$ cat src/rtl/cd_io_param_if.sv
// Bundle between the single-cycle datapath and its environment (control unit, program ROM, I/O pins).
// Purely combinational wiring; the datapath registers everything that needs registering.
// No backpressure: every strobe is taken in the cycle it is presented.
//
// Signals: instr_i/pc_o fetch pair; s_inc, s_wd, we3, wez, push, pop, we_out, op_alu control
// strobes; in_ports/out_ports/out_wr I/O; opcode, s_z, s_c, stk_err status to the control unit.
// Modports: master = environment side, slave = datapath side.
interface cd_io_param_if #(
  parameter int DW   = 8,
  parameter int PCW  = 10,
  parameter int NIN  = 4,
  parameter int NOUT = 4
);
  logic [DW+9:0]      instr_i;
  logic [PCW-1:0]     pc_o;
  logic               s_inc;
  logic [1:0]         s_wd;
  logic               we3;
  logic               wez;
  logic               push;
  logic               pop;
  logic               we_out;
  logic [2:0]         op_alu;
  logic [NIN*DW-1:0]  in_ports;
  logic [NOUT*DW-1:0] out_ports;
  logic [NOUT-1:0]    out_wr;
  logic [5:0]         opcode;
  logic               s_z;
  logic               s_c;
  logic               stk_err;

  modport master (
    output instr_i, s_inc, s_wd, we3, wez, push, pop, we_out, op_alu, in_ports,
    input  pc_o, out_ports, out_wr, opcode, s_z, s_c, stk_err
  );

  modport slave (
    input  instr_i, s_inc, s_wd, we3, wez, push, pop, we_out, op_alu, in_ports,
    output pc_o, out_ports, out_wr, opcode, s_z, s_c, stk_err
  );
endinterface

$ cat src/rtl/cd_io_param.sv
// Parametrised single-cycle CPU datapath: regfile, ALU, flags, return stack, registered I/O ports.
// One instruction per clock; input ports have one cycle of sampling latency, outputs update at the edge.
// No backpressure: control strobes are consumed every cycle, stack misuse raises sticky stk_err.
//
// Ports: clk, reset (synchronous, active-high), bus (cd_io_param_if.slave: fetch, control, I/O, status).
// Optional feature: define CD_IO_PARAM_CARRY_EN to implement the carry/borrow flag; when undefined
// s_c is tied to 0 and wez updates Z only.
module cd_io_param #(
  parameter int DW     = 8,
  parameter int PCW    = 10,
  parameter int SDEPTH = 8,
  parameter int NIN    = 4,
  parameter int NOUT   = 4
) (
  input  logic         clk,
  input  logic         reset,
  cd_io_param_if.slave bus
);
  localparam int IW  = DW + 10;
  localparam int SAW = $clog2(SDEPTH);      // stack entry index width
  localparam int SPW = $clog2(SDEPTH + 1);  // pointer counts 0..SDEPTH valid entries

  // Instruction fields
  logic [IW-1:0]  instr;
  logic [3:0]     rd, rs1, rs2;
  logic [DW-1:0]  imm;
  logic [PCW-1:0] jaddr;
  logic [3:0]     in_idx, out_idx;

  assign instr   = bus.instr_i;
  assign rd      = instr[3:0];
  assign rs2     = instr[DW-1:DW-4];
  assign rs1     = instr[DW+3:DW];
  assign imm     = instr[DW+3:4];
  assign jaddr   = instr[PCW-1:0];
  // Port counts are powers of two, so masking keeps the index in range.
  assign in_idx  = rs1 & 4'(NIN - 1);
  assign out_idx = rd & 4'(NOUT - 1);
  assign bus.opcode = instr[IW-1:IW-6];

  // State
  logic [PCW-1:0]     pc_q;
  logic [DW-1:0]      rf [16];
  logic               z_q;
  logic [PCW-1:0]     stk [SDEPTH];
  logic [SPW-1:0]     sp_q;
  logic [NOUT*DW-1:0] out_q;
  logic [NOUT-1:0]    wr_q;
  logic               err_q;
  logic [NIN*DW-1:0]  in_q;

  // Register reads, R0 hard-wired to zero
  logic [DW-1:0] a, b;
  assign a = (rs1 == 4'd0) ? '0 : rf[rs1];
  assign b = (rs2 == 4'd0) ? '0 : rf[rs2];

  // ALU
  logic [DW-1:0] alu_res;
  always_comb begin
    alu_res = a;
    unique case (bus.op_alu)
      3'b000: alu_res = a;
      3'b001: alu_res = ~a;
      3'b010: alu_res = a + b;
      3'b011: alu_res = a - b;
      3'b100: alu_res = a & b;
      3'b101: alu_res = a | b;
      3'b110: alu_res = '0 - a;
      3'b111: alu_res = '0 - b;
    endcase
  end

  // Register write-data select; code 11 falls back to the ALU
  logic [DW-1:0] wd;
  always_comb begin
    case (bus.s_wd)
      2'b01:   wd = imm;
      2'b10:   wd = in_q[int'(in_idx)*DW +: DW];
      default: wd = alu_res;
    endcase
  end

  // Return stack and next PC
  logic           empty, full, err_set;
  logic [PCW-1:0] pc_inc, top, pc_nxt;

  assign empty  = (sp_q == '0);
  assign full   = (sp_q == SPW'(SDEPTH));
  assign pc_inc = pc_q + PCW'(1);
  assign top    = stk[SAW'(sp_q - SPW'(1))];
  // Pop wins over push; any push+pop, push-when-full or pop-when-empty is an error.
  assign err_set = (bus.pop & (bus.push | empty)) | (bus.push & full);

  always_comb begin
    if (bus.pop)        pc_nxt = empty ? '0 : top;
    else if (bus.s_inc) pc_nxt = pc_inc;
    else                pc_nxt = jaddr;
  end

  always_ff @(posedge clk) begin
    if (reset) begin
      pc_q  <= '0;
      for (int i = 0; i < 16; i++) rf[i] <= '0;
      z_q   <= 1'b0;
      sp_q  <= '0;
      out_q <= '0;
      wr_q  <= '0;
      err_q <= 1'b0;
      in_q  <= '0;
    end else begin
      pc_q <= pc_nxt;
      in_q <= bus.in_ports;
      if (bus.we3 && rd != 4'd0) rf[rd] <= wd;
      if (bus.wez) z_q <= (alu_res == '0);
      if (bus.pop) begin
        if (!empty) sp_q <= sp_q - SPW'(1);
      end else if (bus.push && !full) begin
        sp_q <= sp_q + SPW'(1);
      end
      if (err_set) err_q <= 1'b1;
      wr_q <= '0;
      if (bus.we_out) begin
        out_q[int'(out_idx)*DW +: DW] <= a;
        wr_q <= NOUT'(1) << out_idx;
      end
    end
  end

  // Stack storage needs no reset: entries above the pointer are never read.
  always_ff @(posedge clk) begin
    if (!reset && !bus.pop && bus.push && !full) stk[SAW'(sp_q)] <= pc_inc;
  end

`ifdef CD_IO_PARAM_CARRY_EN
  // Add carries out exactly when the wrapped sum is below an operand; subtract borrows when A<B.
  logic alu_cy, c_q;
  assign alu_cy = (bus.op_alu == 3'b010) ? (alu_res < a) :
                  (bus.op_alu == 3'b011) ? (a < b) : 1'b0;
  always_ff @(posedge clk) begin
    if (reset)        c_q <= 1'b0;
    else if (bus.wez) c_q <= alu_cy;
  end
  assign bus.s_c = c_q;
`else
  assign bus.s_c = 1'b0;
`endif

  assign bus.pc_o      = pc_q;
  assign bus.s_z       = z_q;
  assign bus.out_ports = out_q;
  assign bus.out_wr    = wr_q;
  assign bus.stk_err   = err_q;
endmodule
$ cat src/flat_wrapper.sv
// flat-port wrapper written by rule: the top's interface ports become plain ports
module cd_io_param_flat 
#(
  parameter int DW     = 8,
  parameter int PCW    = 10,
  parameter int SDEPTH = 8,
  parameter int NIN    = 4,
  parameter int NOUT   = 4
)
  (clk, reset, bus_instr_i, bus_s_inc, bus_s_wd, bus_we3, bus_wez, bus_push, bus_pop, bus_we_out, bus_op_alu, bus_in_ports, bus_pc_o, bus_out_ports, bus_out_wr, bus_opcode, bus_s_z, bus_s_c, bus_stk_err);
  cd_io_param_if #(.DW(DW), .PCW(PCW), .NIN(NIN), .NOUT(NOUT)) bus_i ();
  input  logic clk;
  input  logic reset;
  input wire logic [$bits(bus_i.instr_i)-1:0] bus_instr_i;
  input wire logic [$bits(bus_i.s_inc)-1:0] bus_s_inc;
  input wire logic [$bits(bus_i.s_wd)-1:0] bus_s_wd;
  input wire logic [$bits(bus_i.we3)-1:0] bus_we3;
  input wire logic [$bits(bus_i.wez)-1:0] bus_wez;
  input wire logic [$bits(bus_i.push)-1:0] bus_push;
  input wire logic [$bits(bus_i.pop)-1:0] bus_pop;
  input wire logic [$bits(bus_i.we_out)-1:0] bus_we_out;
  input wire logic [$bits(bus_i.op_alu)-1:0] bus_op_alu;
  input wire logic [$bits(bus_i.in_ports)-1:0] bus_in_ports;
  output wire logic [$bits(bus_i.pc_o)-1:0] bus_pc_o;
  output wire logic [$bits(bus_i.out_ports)-1:0] bus_out_ports;
  output wire logic [$bits(bus_i.out_wr)-1:0] bus_out_wr;
  output wire logic [$bits(bus_i.opcode)-1:0] bus_opcode;
  output wire logic [$bits(bus_i.s_z)-1:0] bus_s_z;
  output wire logic [$bits(bus_i.s_c)-1:0] bus_s_c;
  output wire logic [$bits(bus_i.stk_err)-1:0] bus_stk_err;
  assign bus_i.instr_i = bus_instr_i;
  assign bus_i.s_inc = bus_s_inc;
  assign bus_i.s_wd = bus_s_wd;
  assign bus_i.we3 = bus_we3;
  assign bus_i.wez = bus_wez;
  assign bus_i.push = bus_push;
  assign bus_i.pop = bus_pop;
  assign bus_i.we_out = bus_we_out;
  assign bus_i.op_alu = bus_op_alu;
  assign bus_i.in_ports = bus_in_ports;
  assign bus_pc_o = bus_i.pc_o;
  assign bus_out_ports = bus_i.out_ports;
  assign bus_out_wr = bus_i.out_wr;
  assign bus_opcode = bus_i.opcode;
  assign bus_s_z = bus_i.s_z;
  assign bus_s_c = bus_i.s_c;
  assign bus_stk_err = bus_i.stk_err;
  cd_io_param #(.DW(DW), .PCW(PCW), .SDEPTH(SDEPTH), .NIN(NIN), .NOUT(NOUT)) u_core (.clk(clk), .reset(reset), .bus(bus_i));
endmodule
$ cat config.mk
export PLATFORM = asap7
export DESIGN_NAME = cd_io_param_flat
export DESIGN_NICKNAME = d
export VERILOG_FILES = /design/src/rtl/cd_io_param_if.sv /design/src/rtl/cd_io_param.sv /design/src/flat_wrapper.sv
export SDC_FILE = /design/constraint.sdc
export NUM_CORES = 1
export LEC_CHECK = 0
export BUFFER_PORTS_ARGS = -buffer_cell BUFx2_ASAP7_75t_R
export CORE_ASPECT_RATIO = 1.5
export CORE_MARGIN = 1
export CORE_UTILIZATION = 60
export CORNER = TC
export DETAILED_ROUTE_END_ITERATION = 8
export PLACE_DENSITY = 0.81
export SYNTH_ARGS = -nofsm -noshare
export SYNTH_HDL_FRONTEND = slang
export SYNTH_SLANG_ARGS = --single-unit
$ cat constraint.sdc
# times in ps, capacitances in fF
create_clock -name clk -period 1200 [get_ports clk]
set_clock_uncertainty 5 [all_clocks]
set_input_delay 120 -clock clk [delete_from_list [all_inputs] [get_ports clk]]
set_output_delay 120 -clock clk [all_outputs]
set_load 1 [all_outputs]
==> qor.csv, run 1 <==
stage;metric;value;unit
global_route;vias in the first global route;15800;
floorplanning;die span in y;26.4;um
drt;# DRC;0;
clock_network;CTS sink count;284;
yosys;FF+latch count, synth;284;
timing;unrepaired setup endpoints after global routing;false;
finish;share of cells above drive strength 1;0.349;
drt;via count;17600;
yosys;Synth area leader;DFFHQNx1;
clock_network;CTS Buffer Depth;3;
run;Max Cap Viol;0;
finish;Finished Cell Area;247;um2
yosys;Mapped Cells;1986;
drt;WL M2;1700;um
floorplanning;Die Wd;18.3;um
drt;M3 wire length;3070;um
timing;setup_tns;0;ps
global_route;GRT Overall Usage;0.135;
yosys;ys async rst share;0;
finish;Final nets;2022;
clock_network;CTS H-tree lvls;1;
yosys;Yosys top cell area share;0.347;
yosys;post-synth net total;2050;
place;Port-buffer cells;104;
critical_path;Worst setup EP type;flop;
critical_path;CP max stage cell;INVx1;
critical_path;CP max FO;53;
floorplanning;Initial Util;0.606;
finish;# diodes;0;
critical_path;Worst path max stage delay;152;ps
yosys;Cell variety after synth;46;
place;gpl congestion;0.658;
timing;crit path time final;848;ps
clock_network;number of CTS-inserted buffers;16;
global_route;largest net degree at the start of global routing;69;
drt;vias per inst;8.20;
global_route;grt ovf;0;
clock_network;CTS clk-pin slew, worst paths;19;ps
clock_network;CTS root buf;BUFx8;
timing;worst slew pin tran;269;ps
finish;final core utilization;0.628;
floorplanning;# rows;90;
clock_network;post_cts resized;0;
drt;DR WL/cell;2.62;um
floorplanning;Die ar.;483;um2
yosys;count leader, synth;DFFHQNx1;
clock_network;CTS tree;built;
drt;DRT Pass-1 Iters;4;
yosys;Post-Syn Area per Cell;0.120;um2
place;hpwl dp;3990;um
timing;post-route clock period utilization;0.707;
clock_network;worst-skew pair later-pin latency;90;ps
power;leakage power;220;nW
yosys;Yosys warnings;1;
drt;DRT iter0 DRCs;538;
floorplanning;Core ar.;394;um2
critical_path;WP buf/inv;2;
clock_network;hold buffer count at cts;0;
timing;Slew Limit Fails;0;
finish;Syn-to-layout area delta;3.69;%
critical_path;type of the worst setup path;in2reg;
outcome;status;completed;
hold_path;Hold Crit Class;in2reg;
power;P per Cell Area;3760;mW/mm2
drt;WL M4;564;um
critical_path;Top cell by count, worst path;OR3x1;
timing;final number of hold-violating endpoints;0;
yosys;Seq/Total Area, Yosys;0.347;
power;Max IR drop VDD;1840;uV
timing;Final setup viols;0;
critical_path;crit start category;input pin;
critical_path;WP data arrival;919;ps
clock_network;post-CTS setup buffers;0;
yosys;largest cells by area after synthesis;DFFHQNx1 (35%), AO21x1 (8.1%), OA211x2 (7.1%);
critical_path;CP required;1271;ps
drt;ANT nets after route;0;
timing;fmax;1180;MHz
floorplanning;Ports;118;
critical_path;Critical Path, Cell by Cell;BUFx2 > INVx1 > OA211x2 > OR3x1 > AO33x2 > OR3x1 > AO221x2 > AND3x1 > OR3x1 > AO221x1 > AND4x1 > OA21x2 > OR3x1 > OA21x2;
critical_path;Worst path top cell family by delay;compound AO/OA/AOI/OAI gates;
drt;Total Wirelength;5640;um
timing;Worst slew margin;0.158;
place;placed inst area;240;um2
global_route;first-pass GRT wire length;8410;um
yosys;Post-synth top cells;DFFHQNx1 (284), AO21x1 (222), INVx1 (207), NAND2x1 (171), AND2x2 (152);
yosys;mapped cell area;238;um2
yosys;top_reg_cell synth;DFFHQNx1;
-- routing by layer --
metal	share of wire	up-vias	global-route usage
M4	0.10	188	0.0216
M5	0.045	13	0.0400
M2	0.30	9475	0.265
M7	0.0073	-	0.00875
M6	0.00071	13	0.000514
M1	-	6695	-
M3	0.54	1224	0.314
-- state kept, by name, indices dropped and copies added, names as in the netlist --
name / flops
u_core.stk: 80
u_core.bus.stk_err: 1
u_core.bus.out_wr: 4
u_core.bus.out_ports: 32
u_core.bus.pc_o: 10
u_core.rf: 120
u_core.bus.s_z: 1
u_core.in_q: 32
u_core.sp_q: 4
-- cell usage in the layout, fill, tap and decap left out, types with 4 or more instances in the layout --
| master | netlist | final |
|---|---|---|
| DFFHQNx1 | 284 | 284 |
| AO22x1 | 6 | 6 |
| NOR3x1 | 4 | 4 |
| AND3x1 | 40 | 40 |
| OR4x1 | 4 | 4 |
| AO21x1 | 222 | 222 |
| AOI21x1 | 10 | 10 |
| AOI211x1 | 8 | 8 |
| MAJx2 | 7 | 7 |
| OA211x2 | 146 | 146 |
| BUFx2 | 141 | 102 |
| XOR2x2 | 5 | 5 |
| AO221x1 | 17 | 17 |
| AOI221x1 | 7 | 7 |
| OR3x1 | 119 | 119 |
| BUFx3 | 13 | 12 |
| OAI22x1 | 5 | 5 |
| AO32x1 | 8 | 8 |
| AO33x2 | 5 | 5 |
| BUFx16f | 0 | 14 |
| NAND2x1 | 171 | 171 |
| INVx1 | 207 | 206 |
| NOR2x1 | 85 | 85 |
| AOI22x1 | 7 | 7 |
| OR2x2 | 37 | 37 |
| OA31x2 | 5 | 5 |
| AND2x2 | 152 | 152 |
| OAI21x1 | 67 | 67 |
| AND4x1 | 7 | 7 |
| OA21x2 | 147 | 147 |
| XNOR2x2 | 20 | 20 |
-- kinds of logic after synthesis --
group | synth area share
xor gates and xnor gates | 0.0168
other | 0.000183
AOI/OAI and AO/OA | 0.310
adders and majority gates | 0.00471
buffers and inverters | 0.0901
and+or+nand+nor | 0.231
DFF | 0.347
-- stage by stage --
step                      setup WS (ps)  hold slack [ps]  std cells  total power, mW
after floorplan                     551             56.3       1986            0.681
after CTS                           387             44.1       2148            0.927
after global routing                350             40.1       2148            0.950
final                               352             46.8       2148            0.928
after global placement              319             57.8       2120            0.712
after detailed placement            297             58.6       2120            0.715
-- area by class of cell --
type	count	area (um2)
Fill cell	2036	146
Multi-Input combinational cell	1332	134
Sequential cell	284	82.8
Inverter	208	9.14
Timing Repair Buffer	115	8.63
Clock buffer	22	6.33
Tap cell	180	5.25
Clock inverter	6	0.933
Tie cell	1	0.0437
-- worst reg2reg max path, delay by kind of cell (launching register included) --
| family | cells | stage delay, ps |
|---|---|---|
| simple gates | 3 | 74 |
| compound gates | 10 | 398 |
| buf+inv | 1 | 20 |
| flops | 1 | 68 |
| fa+ha+maj | 1 | 20 |
| xor+xnor | 1 | 39 |
-- where the power goes --
group / internal (mW) / switching (mW)
combinational: 0.168 / 0.152
sequential: 0.357 / 0.0303
clock: 0.116 / 0.104
total: 0.641 / 0.287
-- worst paths after layout --
check,start,endpoint,slack [ps],depth (start not counted)
worst max-delay path,bus_instr_i[9],u_core.rf[5][5]$_SDFFCE_PN0P_,352,14
worst min-delay path,bus_in_ports[4],u_core.in_q[4]$_SDFF_PP0_,47,2
worst max register to register,u_core.rf[15][1]$_SDFFCE_PN0P_,u_core.rf[1][3]$_SDFFCE_PN0P_,560,16
worst min register to register,u_core.rf[3][4]$_SDFFCE_PN0P_,u_core.rf[3][4]$_SDFFCE_PN0P_,59,2
Note: power is estimated with default switching activity, not from simulation.
==> run 2, diff against run 1 <==
Clock period 1200 ps to 840 ps, I/O delays scaled along.
==> qor.csv, run 2 (synthesized netlist as in run 1, its figures left out) <==
stage;metric;value;unit;change
critical_path;crit start category;input pin;;unchanged
power;clock share of power;0.228;;was 0.237
critical_path;CP required;905;ps;was 1271 ps
place;Placed Instances;2125;;was 2120
global_route;grt ovf;0;;unchanged
clock_network;CTS clk-pin slew, worst paths;21;ps;was 19 ps
finish;largest reg by FF count;u_core.rf;;unchanged
place;placed inst area;241;um2;was 240 um2
timing;worst slew pin tran;305;ps;was 269 ps
clock_network;hold buffer count at cts;0;;unchanged
clock_network;worst-skew pair later-pin latency;88;ps;was 90 ps
timing;setup_tns;0;ps;unchanged
critical_path;R2R depth;14;;was 16
run;Max Cap Viol;0;;unchanged
global_route;first-pass GRT wire length;8540;um;was 8410 um
global_route;M2 Use GR;0.271;;was 0.265
finish;most frequent cells in the layout;DFFHQNx1 (284), AO21x1 (222), INVx1 (206);;unchanged
power;Max IR drop VDD;2870;uV;was 1840 uV
outcome;status;completed;;unchanged
clock_network;post_cts resized;0;;unchanged
global_route;M4 Track Usage GR;0.0191;;was 0.0216
hold_path;Hold Crit Class;in2reg;;unchanged
critical_path;WP data arrival;730;ps;was 919 ps
floorplanning;Initial Util;0.606;;unchanged
clock_network;post-CTS setup buffers;0;;unchanged
critical_path;r2r startpoint;u_core.rf[9][2]$_SDFFCE_PN0P_;;was u_core.rf[15][1]$_SDFFCE_PN0P_
timing;fmax;1500;MHz;
timing;Worst slew margin;0.0482;;was 0.158
hold_path;Hold Path Cell Cnt;2;;unchanged
global_route;GRT Overall Usage;0.136;;was 0.135
critical_path;Worst setup startpoint;bus_instr_i[8];;was bus_instr_i[9]
clock_network;CTS H-tree lvls;1;;unchanged
timing;Final WS setup;175;ps;was 352 ps
drt;vias per inst;8.26;;was 8.20
finish;Final nets;2027;;was 2022
drt;via count;17800;;was 17600
finish;share of cells above drive strength 1;0.350;;was 0.349
floorplanning;Core ar.;394;um2;unchanged
power;internal power;908;uW;was 641 uW
power;sw power;405;uW;was 287 uW
floorplanning;Die Wd;18.3;um;unchanged
drt;DRT iter0 DRCs;573;;was 538
timing;Hold WS;8.90;ps;was 46.8 ps
clock_network;CTS root buf;BUFx8;;unchanged
floorplanning;Ports;118;;unchanged
floorplanning;die span in y;26.4;um;unchanged
power;leakage power;220;nW;about the same
finish;final core utilization;0.629;;was 0.628
clock_network;CTS Buffer Depth;3;;unchanged
clock_network;number of CTS-inserted buffers;16;;unchanged
power;Gate power share;0.350;;was 0.345
finish;max FFs per register;120;;unchanged
timing;Slew Limit Fails;0;;unchanged
global_route;largest net degree at the start of global routing;110;;was 69
floorplanning;Die ar.;483;um2;unchanged
clock_network;CTS tree;built;;unchanged
timing;unrepaired setup endpoints after global routing;false;;unchanged
global_route;vias in the first global route;16000;;was 15800
finish;Finished Cell Area;247;um2;about the same
timing;final number of hold-violating endpoints;0;;unchanged
critical_path;Worst setup EP type;flop;;unchanged
finish;Top Registers;u_core.rf (120), u_core.stk (80);;unchanged
critical_path;type of the worst setup path;in2reg;;unchanged
floorplanning;# rows;90;;unchanged
finish;most common cell after layout, fill and taps aside;DFFHQNx1;;unchanged
drt;ANT nets after route;0;;unchanged
power;total power;1.31;mW;was 928 uW
finish;# diodes;0;;unchanged
finish;fin cells;2153;;was 2148
finish;Syn-to-layout area delta;3.80;%;was 3.69%
drt;DRT Pass-1 Iters;4;;unchanged
finish;fillcell total;2035;;was 2036
power;P per Cell Area;5310;mW/mm2;was 3760 mW/mm2
global_route;GR Util M3;0.319;;was 0.314
timing;Final setup viols;0;;unchanged
place;Port-buffer cells;104;;unchanged
drt;# DRC;0;;unchanged
power;Net Sw Frac;0.309;;about the same
drt;DR WL/cell;2.62;um;about the same
clock_network;CTS sink count;284;;unchanged
place;DP Worst Slack;111;ps;was 297 ps
timing;post-route clock period utilization;0.792;;
critical_path;CP max FO;102;;was 53
place;hpwl dp;4030;um;was 3990 um
global_route;GR peak layer;M3;;unchanged
power;power share of the sequential group;0.422;;was 0.418
timing;crit path time final;665;ps;
hold_path;worst hold start;bus_in_ports[0];;was bus_in_ports[4]
drt;Total Wirelength;5630;um;was 5640 um
place;gpl congestion;0.666;;was 0.658
-- run 2: worst max-delay path, stage by stage --
cell and delay, ps:
BUFx3 16, BUFx10 31, OA211x2 82, OR3x1 34
AO32x1 36, BUFx3 34, AOI221x1 24, OA21x2 31
NOR2x1 17, FAx1 27, INVx1 20, MAJx2 33
NAND2x1 11, AO221x1 29, AND4x1 34, OA21x2 24
OR3x1 62, OA21x2 44
-- run 2: power by group through the flow --
stage               Combinational [mW]  Clock (mW)  Sequential, mW
detailed placement               0.453           0           0.570
global placement                 0.450           0           0.568
CTS                              0.456       0.300           0.556
floorplan                        0.410           0           0.563
global route                     0.478       0.310           0.557
finish                           0.459       0.300           0.555
-- run 2: metal layers --
layer / part of all wire / wire length, um / vias up
M1: - / - / 6705
M2: 0.31 / 1750 / 9667
M3: 0.55 / 3110 / 1217
M4: 0.088 / 498 / 185
M5: 0.048 / 269 / 4
M6: 0 / 0 / 4
M7: 0.00018 / 1 / -
-- run 2: final cells by class --
class | instances | area (um2) | share of cell area
Timing Repair Buffer | 120 | 9.36 | 0.0378
Clock inverter | 4 | 0.642 | 0.00259
Tap cell | 180 | 5.25 | 0.0212
Sequential cell | 284 | 82.8 | 0.335
Multi-Input combinational cell | 1332 | 134 | 0.542
Tie cell | 1 | 0.0437 | 0.000177
Inverter | 208 | 9.14 | 0.0369
Clock buffer | 24 | 6.15 | 0.0249
-- run 2: path summary, 6_finish.rpt --
| kind | end | slack (ps) |
|---|---|---|
| setup / recovery | u_core.rf[11][5]$_SDFFCE_PN0P_ | 175 |
| hold reg to reg | u_core.rf[3][4]$_SDFFCE_PN0P_ | 59 |
| setup reg to reg | u_core.rf[5][4]$_SDFFCE_PN0P_ | 206 |
| hold / removal | u_core.in_q[0]$_SDFF_PP0_ | 9 |
==> run 3, diff against run 2 <==
Clock period 840 ps to 670 ps, I/O delays scaled along.
==> qor.csv, run 3 (synthesized netlist as in run 1, its figures left out) <==
stage;metric;value;unit;change
finish;Finished Cell Area;252;um2;was 247 um2
clock_network;CTS Buffer Depth;3;;unchanged
drt;ANT nets after route;0;;unchanged
place;DP Worst Slack;8.74;ps;was 111 ps
clock_network;worst-skew pair later-pin latency;90;ps;was 88 ps
floorplanning;Die Wd;18.3;um;unchanged
drt;DRT Pass-1 Iters;4;;unchanged
clock_network;post_cts resized;0;;unchanged
global_route;grt ovf;0;;unchanged
finish;Top Registers;u_core.rf (120), u_core.stk (80);;unchanged
timing;unrepaired setup endpoints after global routing;false;;unchanged
timing;setup_tns;0;ps;unchanged
finish;fillcell total;2082;;was 2035
critical_path;worst reg2reg endpoint;u_core.rf[2][7]$_SDFFCE_PN0P_;;was u_core.rf[5][4]$_SDFFCE_PN0P_
drt;# DRC;0;;unchanged
finish;max FFs per register;120;;unchanged
drt;DR WL/cell;2.64;um;was 2.62 um
drt;WL M4;546;um;was 498 um
critical_path;WP data arrival;663;ps;was 730 ps
power;Gate power share;0.350;;about the same
place;gpl congestion;0.704;;was 0.666
finish;Final nets;2087;;was 2027
critical_path;Worst setup EP type;flop;;unchanged
floorplanning;Die ar.;483;um2;unchanged
critical_path;R2R depth;16;;was 14
finish;# diodes;0;;unchanged
global_route;first-pass GRT wire length;8750;um;was 8540 um
power;internal power;1.14;mW;was 908 uW
critical_path;crit start category;input pin;;unchanged
hold_path;Hold Crit Class;in2reg;;unchanged
floorplanning;Initial Util;0.606;;unchanged
hold_path;hold endpoint;u_core.bus.s_z$_SDFFE_PP0P_;;was u_core.in_q[0]$_SDFF_PP0_
timing;Slew Limit Fails;0;;unchanged
power;clock share of power;0.224;;was 0.228
timing;Worst slew margin;0.0956;;was 0.0482
timing;crit path time final;589;ps;
finish;fin cells;2211;;was 2153
clock_network;CTS clk-pin slew, worst paths;21;ps;about the same
global_route;largest net degree at the start of global routing;108;;was 110
place;Port-buffer cells;104;;unchanged
finish;most common cell after layout, fill and taps aside;DFFHQNx1;;unchanged
critical_path;type of the worst setup path;in2reg;;unchanged
clock_network;CTS sink count;284;;unchanged
place;Placed Instances;2153;;was 2125
clock_network;CTS H-tree lvls;1;;unchanged
clock_network;number of CTS-inserted buffers;16;;unchanged
clock_network;post-CTS setup buffers;0;;unchanged
finish;final core utilization;0.641;;was 0.629
timing;worst slew pin tran;289;ps;was 305 ps
global_route;GRT Overall Usage;0.140;;was 0.136
place;hpwl dp;4270;um;was 4030 um
hold_path;Hold Path Cell Cnt;3;;was 2
place;placed inst area;243;um2;was 241 um2
drt;WL M2;1750;um;about the same
clock_network;hold buffer count at cts;32;;was 0
finish;share of cells above drive strength 1;0.369;;was 0.350
hold_path;worst hold start;bus_wez;;was bus_in_ports[0]
floorplanning;# rows;90;;unchanged
finish;largest reg by FF count;u_core.rf;;unchanged
drt;M3 wire length;3160;um;was 3110 um
global_route;vias in the first global route;16500;;was 16000
power;sw power;505;uW;was 405 uW
drt;vias per inst;8.20;;was 8.26
timing;Final WS setup;80.6;ps;was 175 ps
critical_path;CP required;744;ps;was 905 ps
power;Max IR drop VDD;4230;uV;was 2870 uV
clock_network;CTS tree;built;;unchanged
drt;via count;18100;;was 17800
timing;fmax;1700;MHz;
timing;Final setup viols;0;;unchanged
power;Net Sw Frac;0.306;;was 0.309
floorplanning;die span in y;26.4;um;unchanged
critical_path;r2r startpoint;u_core.rf[7][0]$_SDFFCE_PN0P_;;was u_core.rf[9][2]$_SDFFCE_PN0P_
clock_network;CTS root buf;BUFx8;;unchanged
drt;DRT iter0 DRCs;500;;was 573
power;P per Cell Area;6540;mW/mm2;was 5310 mW/mm2
power;leakage power;225;nW;was 220 nW
floorplanning;Core ar.;394;um2;unchanged
critical_path;CP max FO;25;;was 102
finish;Syn-to-layout area delta;5.79;%;was 3.80%
outcome;status;completed;;unchanged
timing;post-route clock period utilization;0.880;;
finish;most frequent cells in the layout;DFFHQNx1 (284), AO21x1 (222), INVx1 (206);;unchanged
drt;Total Wirelength;5840;um;was 5630 um
floorplanning;Ports;118;;unchanged
power;power share of the sequential group;0.426;;was 0.422
run;Max Cap Viol;0;;unchanged
critical_path;reg-to-reg slack, setup;84;ps;was 206 ps
timing;final number of hold-violating endpoints;0;;unchanged
==> run 3: metal layers <==
metal | share of wire | up-vias | global-route usage
M7 | 0.0068 | - | 0.00852
M6 | 0.00051 | 12 | 0.000771
M5 | 0.060 | 13 | 0.0567
M4 | 0.093 | 226 | 0.0229
M3 | 0.54 | 1244 | 0.323
M2 | 0.30 | 9810 | 0.267
M1 | - | 6823 | -
==> run 3: power by group through the flow <==
stage                     combinational [mW]  clock (mW)  sequential, mW
after floorplan                        0.514           0           0.706
after global placement                 0.563           0           0.720
after detailed placement               0.569           0           0.721
after CTS                              0.575       0.369           0.705
after global routing                   0.600       0.381           0.708
final                                  0.578       0.369           0.703
==> run 3: worst max-delay path by stage <==
stage | start | to | slack, ps | cells past startpoint
detailed placement | bus_instr_i[9] | u_core.rf[7][7]$_SDFFCE_PN0P_ | 9 | 14
global placement | bus_instr_i[9] | u_core.rf[10][7]$_SDFFCE_PN0P_ | 12 | 14
floorplan | bus_instr_i[5] | u_core.rf[5][3]$_SDFFCE_PN0P_ | 74 | 19
global route | u_core.rf[3][1]$_SDFFCE_PN0P_ | u_core.rf[2][7]$_SDFFCE_PN0P_ | 77 | 16
finish | bus_instr_i[9] | u_core.rf[2][7]$_SDFFCE_PN0P_ | 81 | 14
CTS | u_core.rf[3][1]$_SDFFCE_PN0P_ | u_core.rf[3][7]$_SDFFCE_PN0P_ | 92 | 16
==> run 3: stage by stage <==
| stage | total power [mW] | hold WS (ps) |
|---|---|---|
| 2_1_floorplan | 1.22 | 56.3 |
| 3_3_place_gp | 1.28 | 59.0 |
| 3_5_place_dp | 1.29 | 59.3 |
| 4_1_cts | 1.65 | 3.97 |
| 5_1_grt | 1.69 | 3.69 |
| 6_report | 1.65 | 2.73 |
==> run 3: layout make-up <==
class	count	area (um2)	share of cell area
Clock buffer	24	6.20	0.0246
Inverter	208	9.14	0.0362
Tie cell	1	0.0437	0.000173
Clock inverter	2	0.394	0.00156
Timing Repair Buffer	180	14.3	0.0568
Multi-Input combinational cell	1332	134	0.532
Sequential cell	284	82.8	0.328
Tap cell	180	5.25	0.0208
==> run 3: worst max-delay path, stage by stage <==
cell	delay, ps
BUFx2	51
INVx1	74
OA211x2	65
OR3x1	30
AO33x2	42
OR3x1	34
AO221x2	47
OR3x1	35
XOR2x2	31
NAND2x1	10
AND5x1	43
NOR3x1	19
AO221x2	60
AO21x2	37
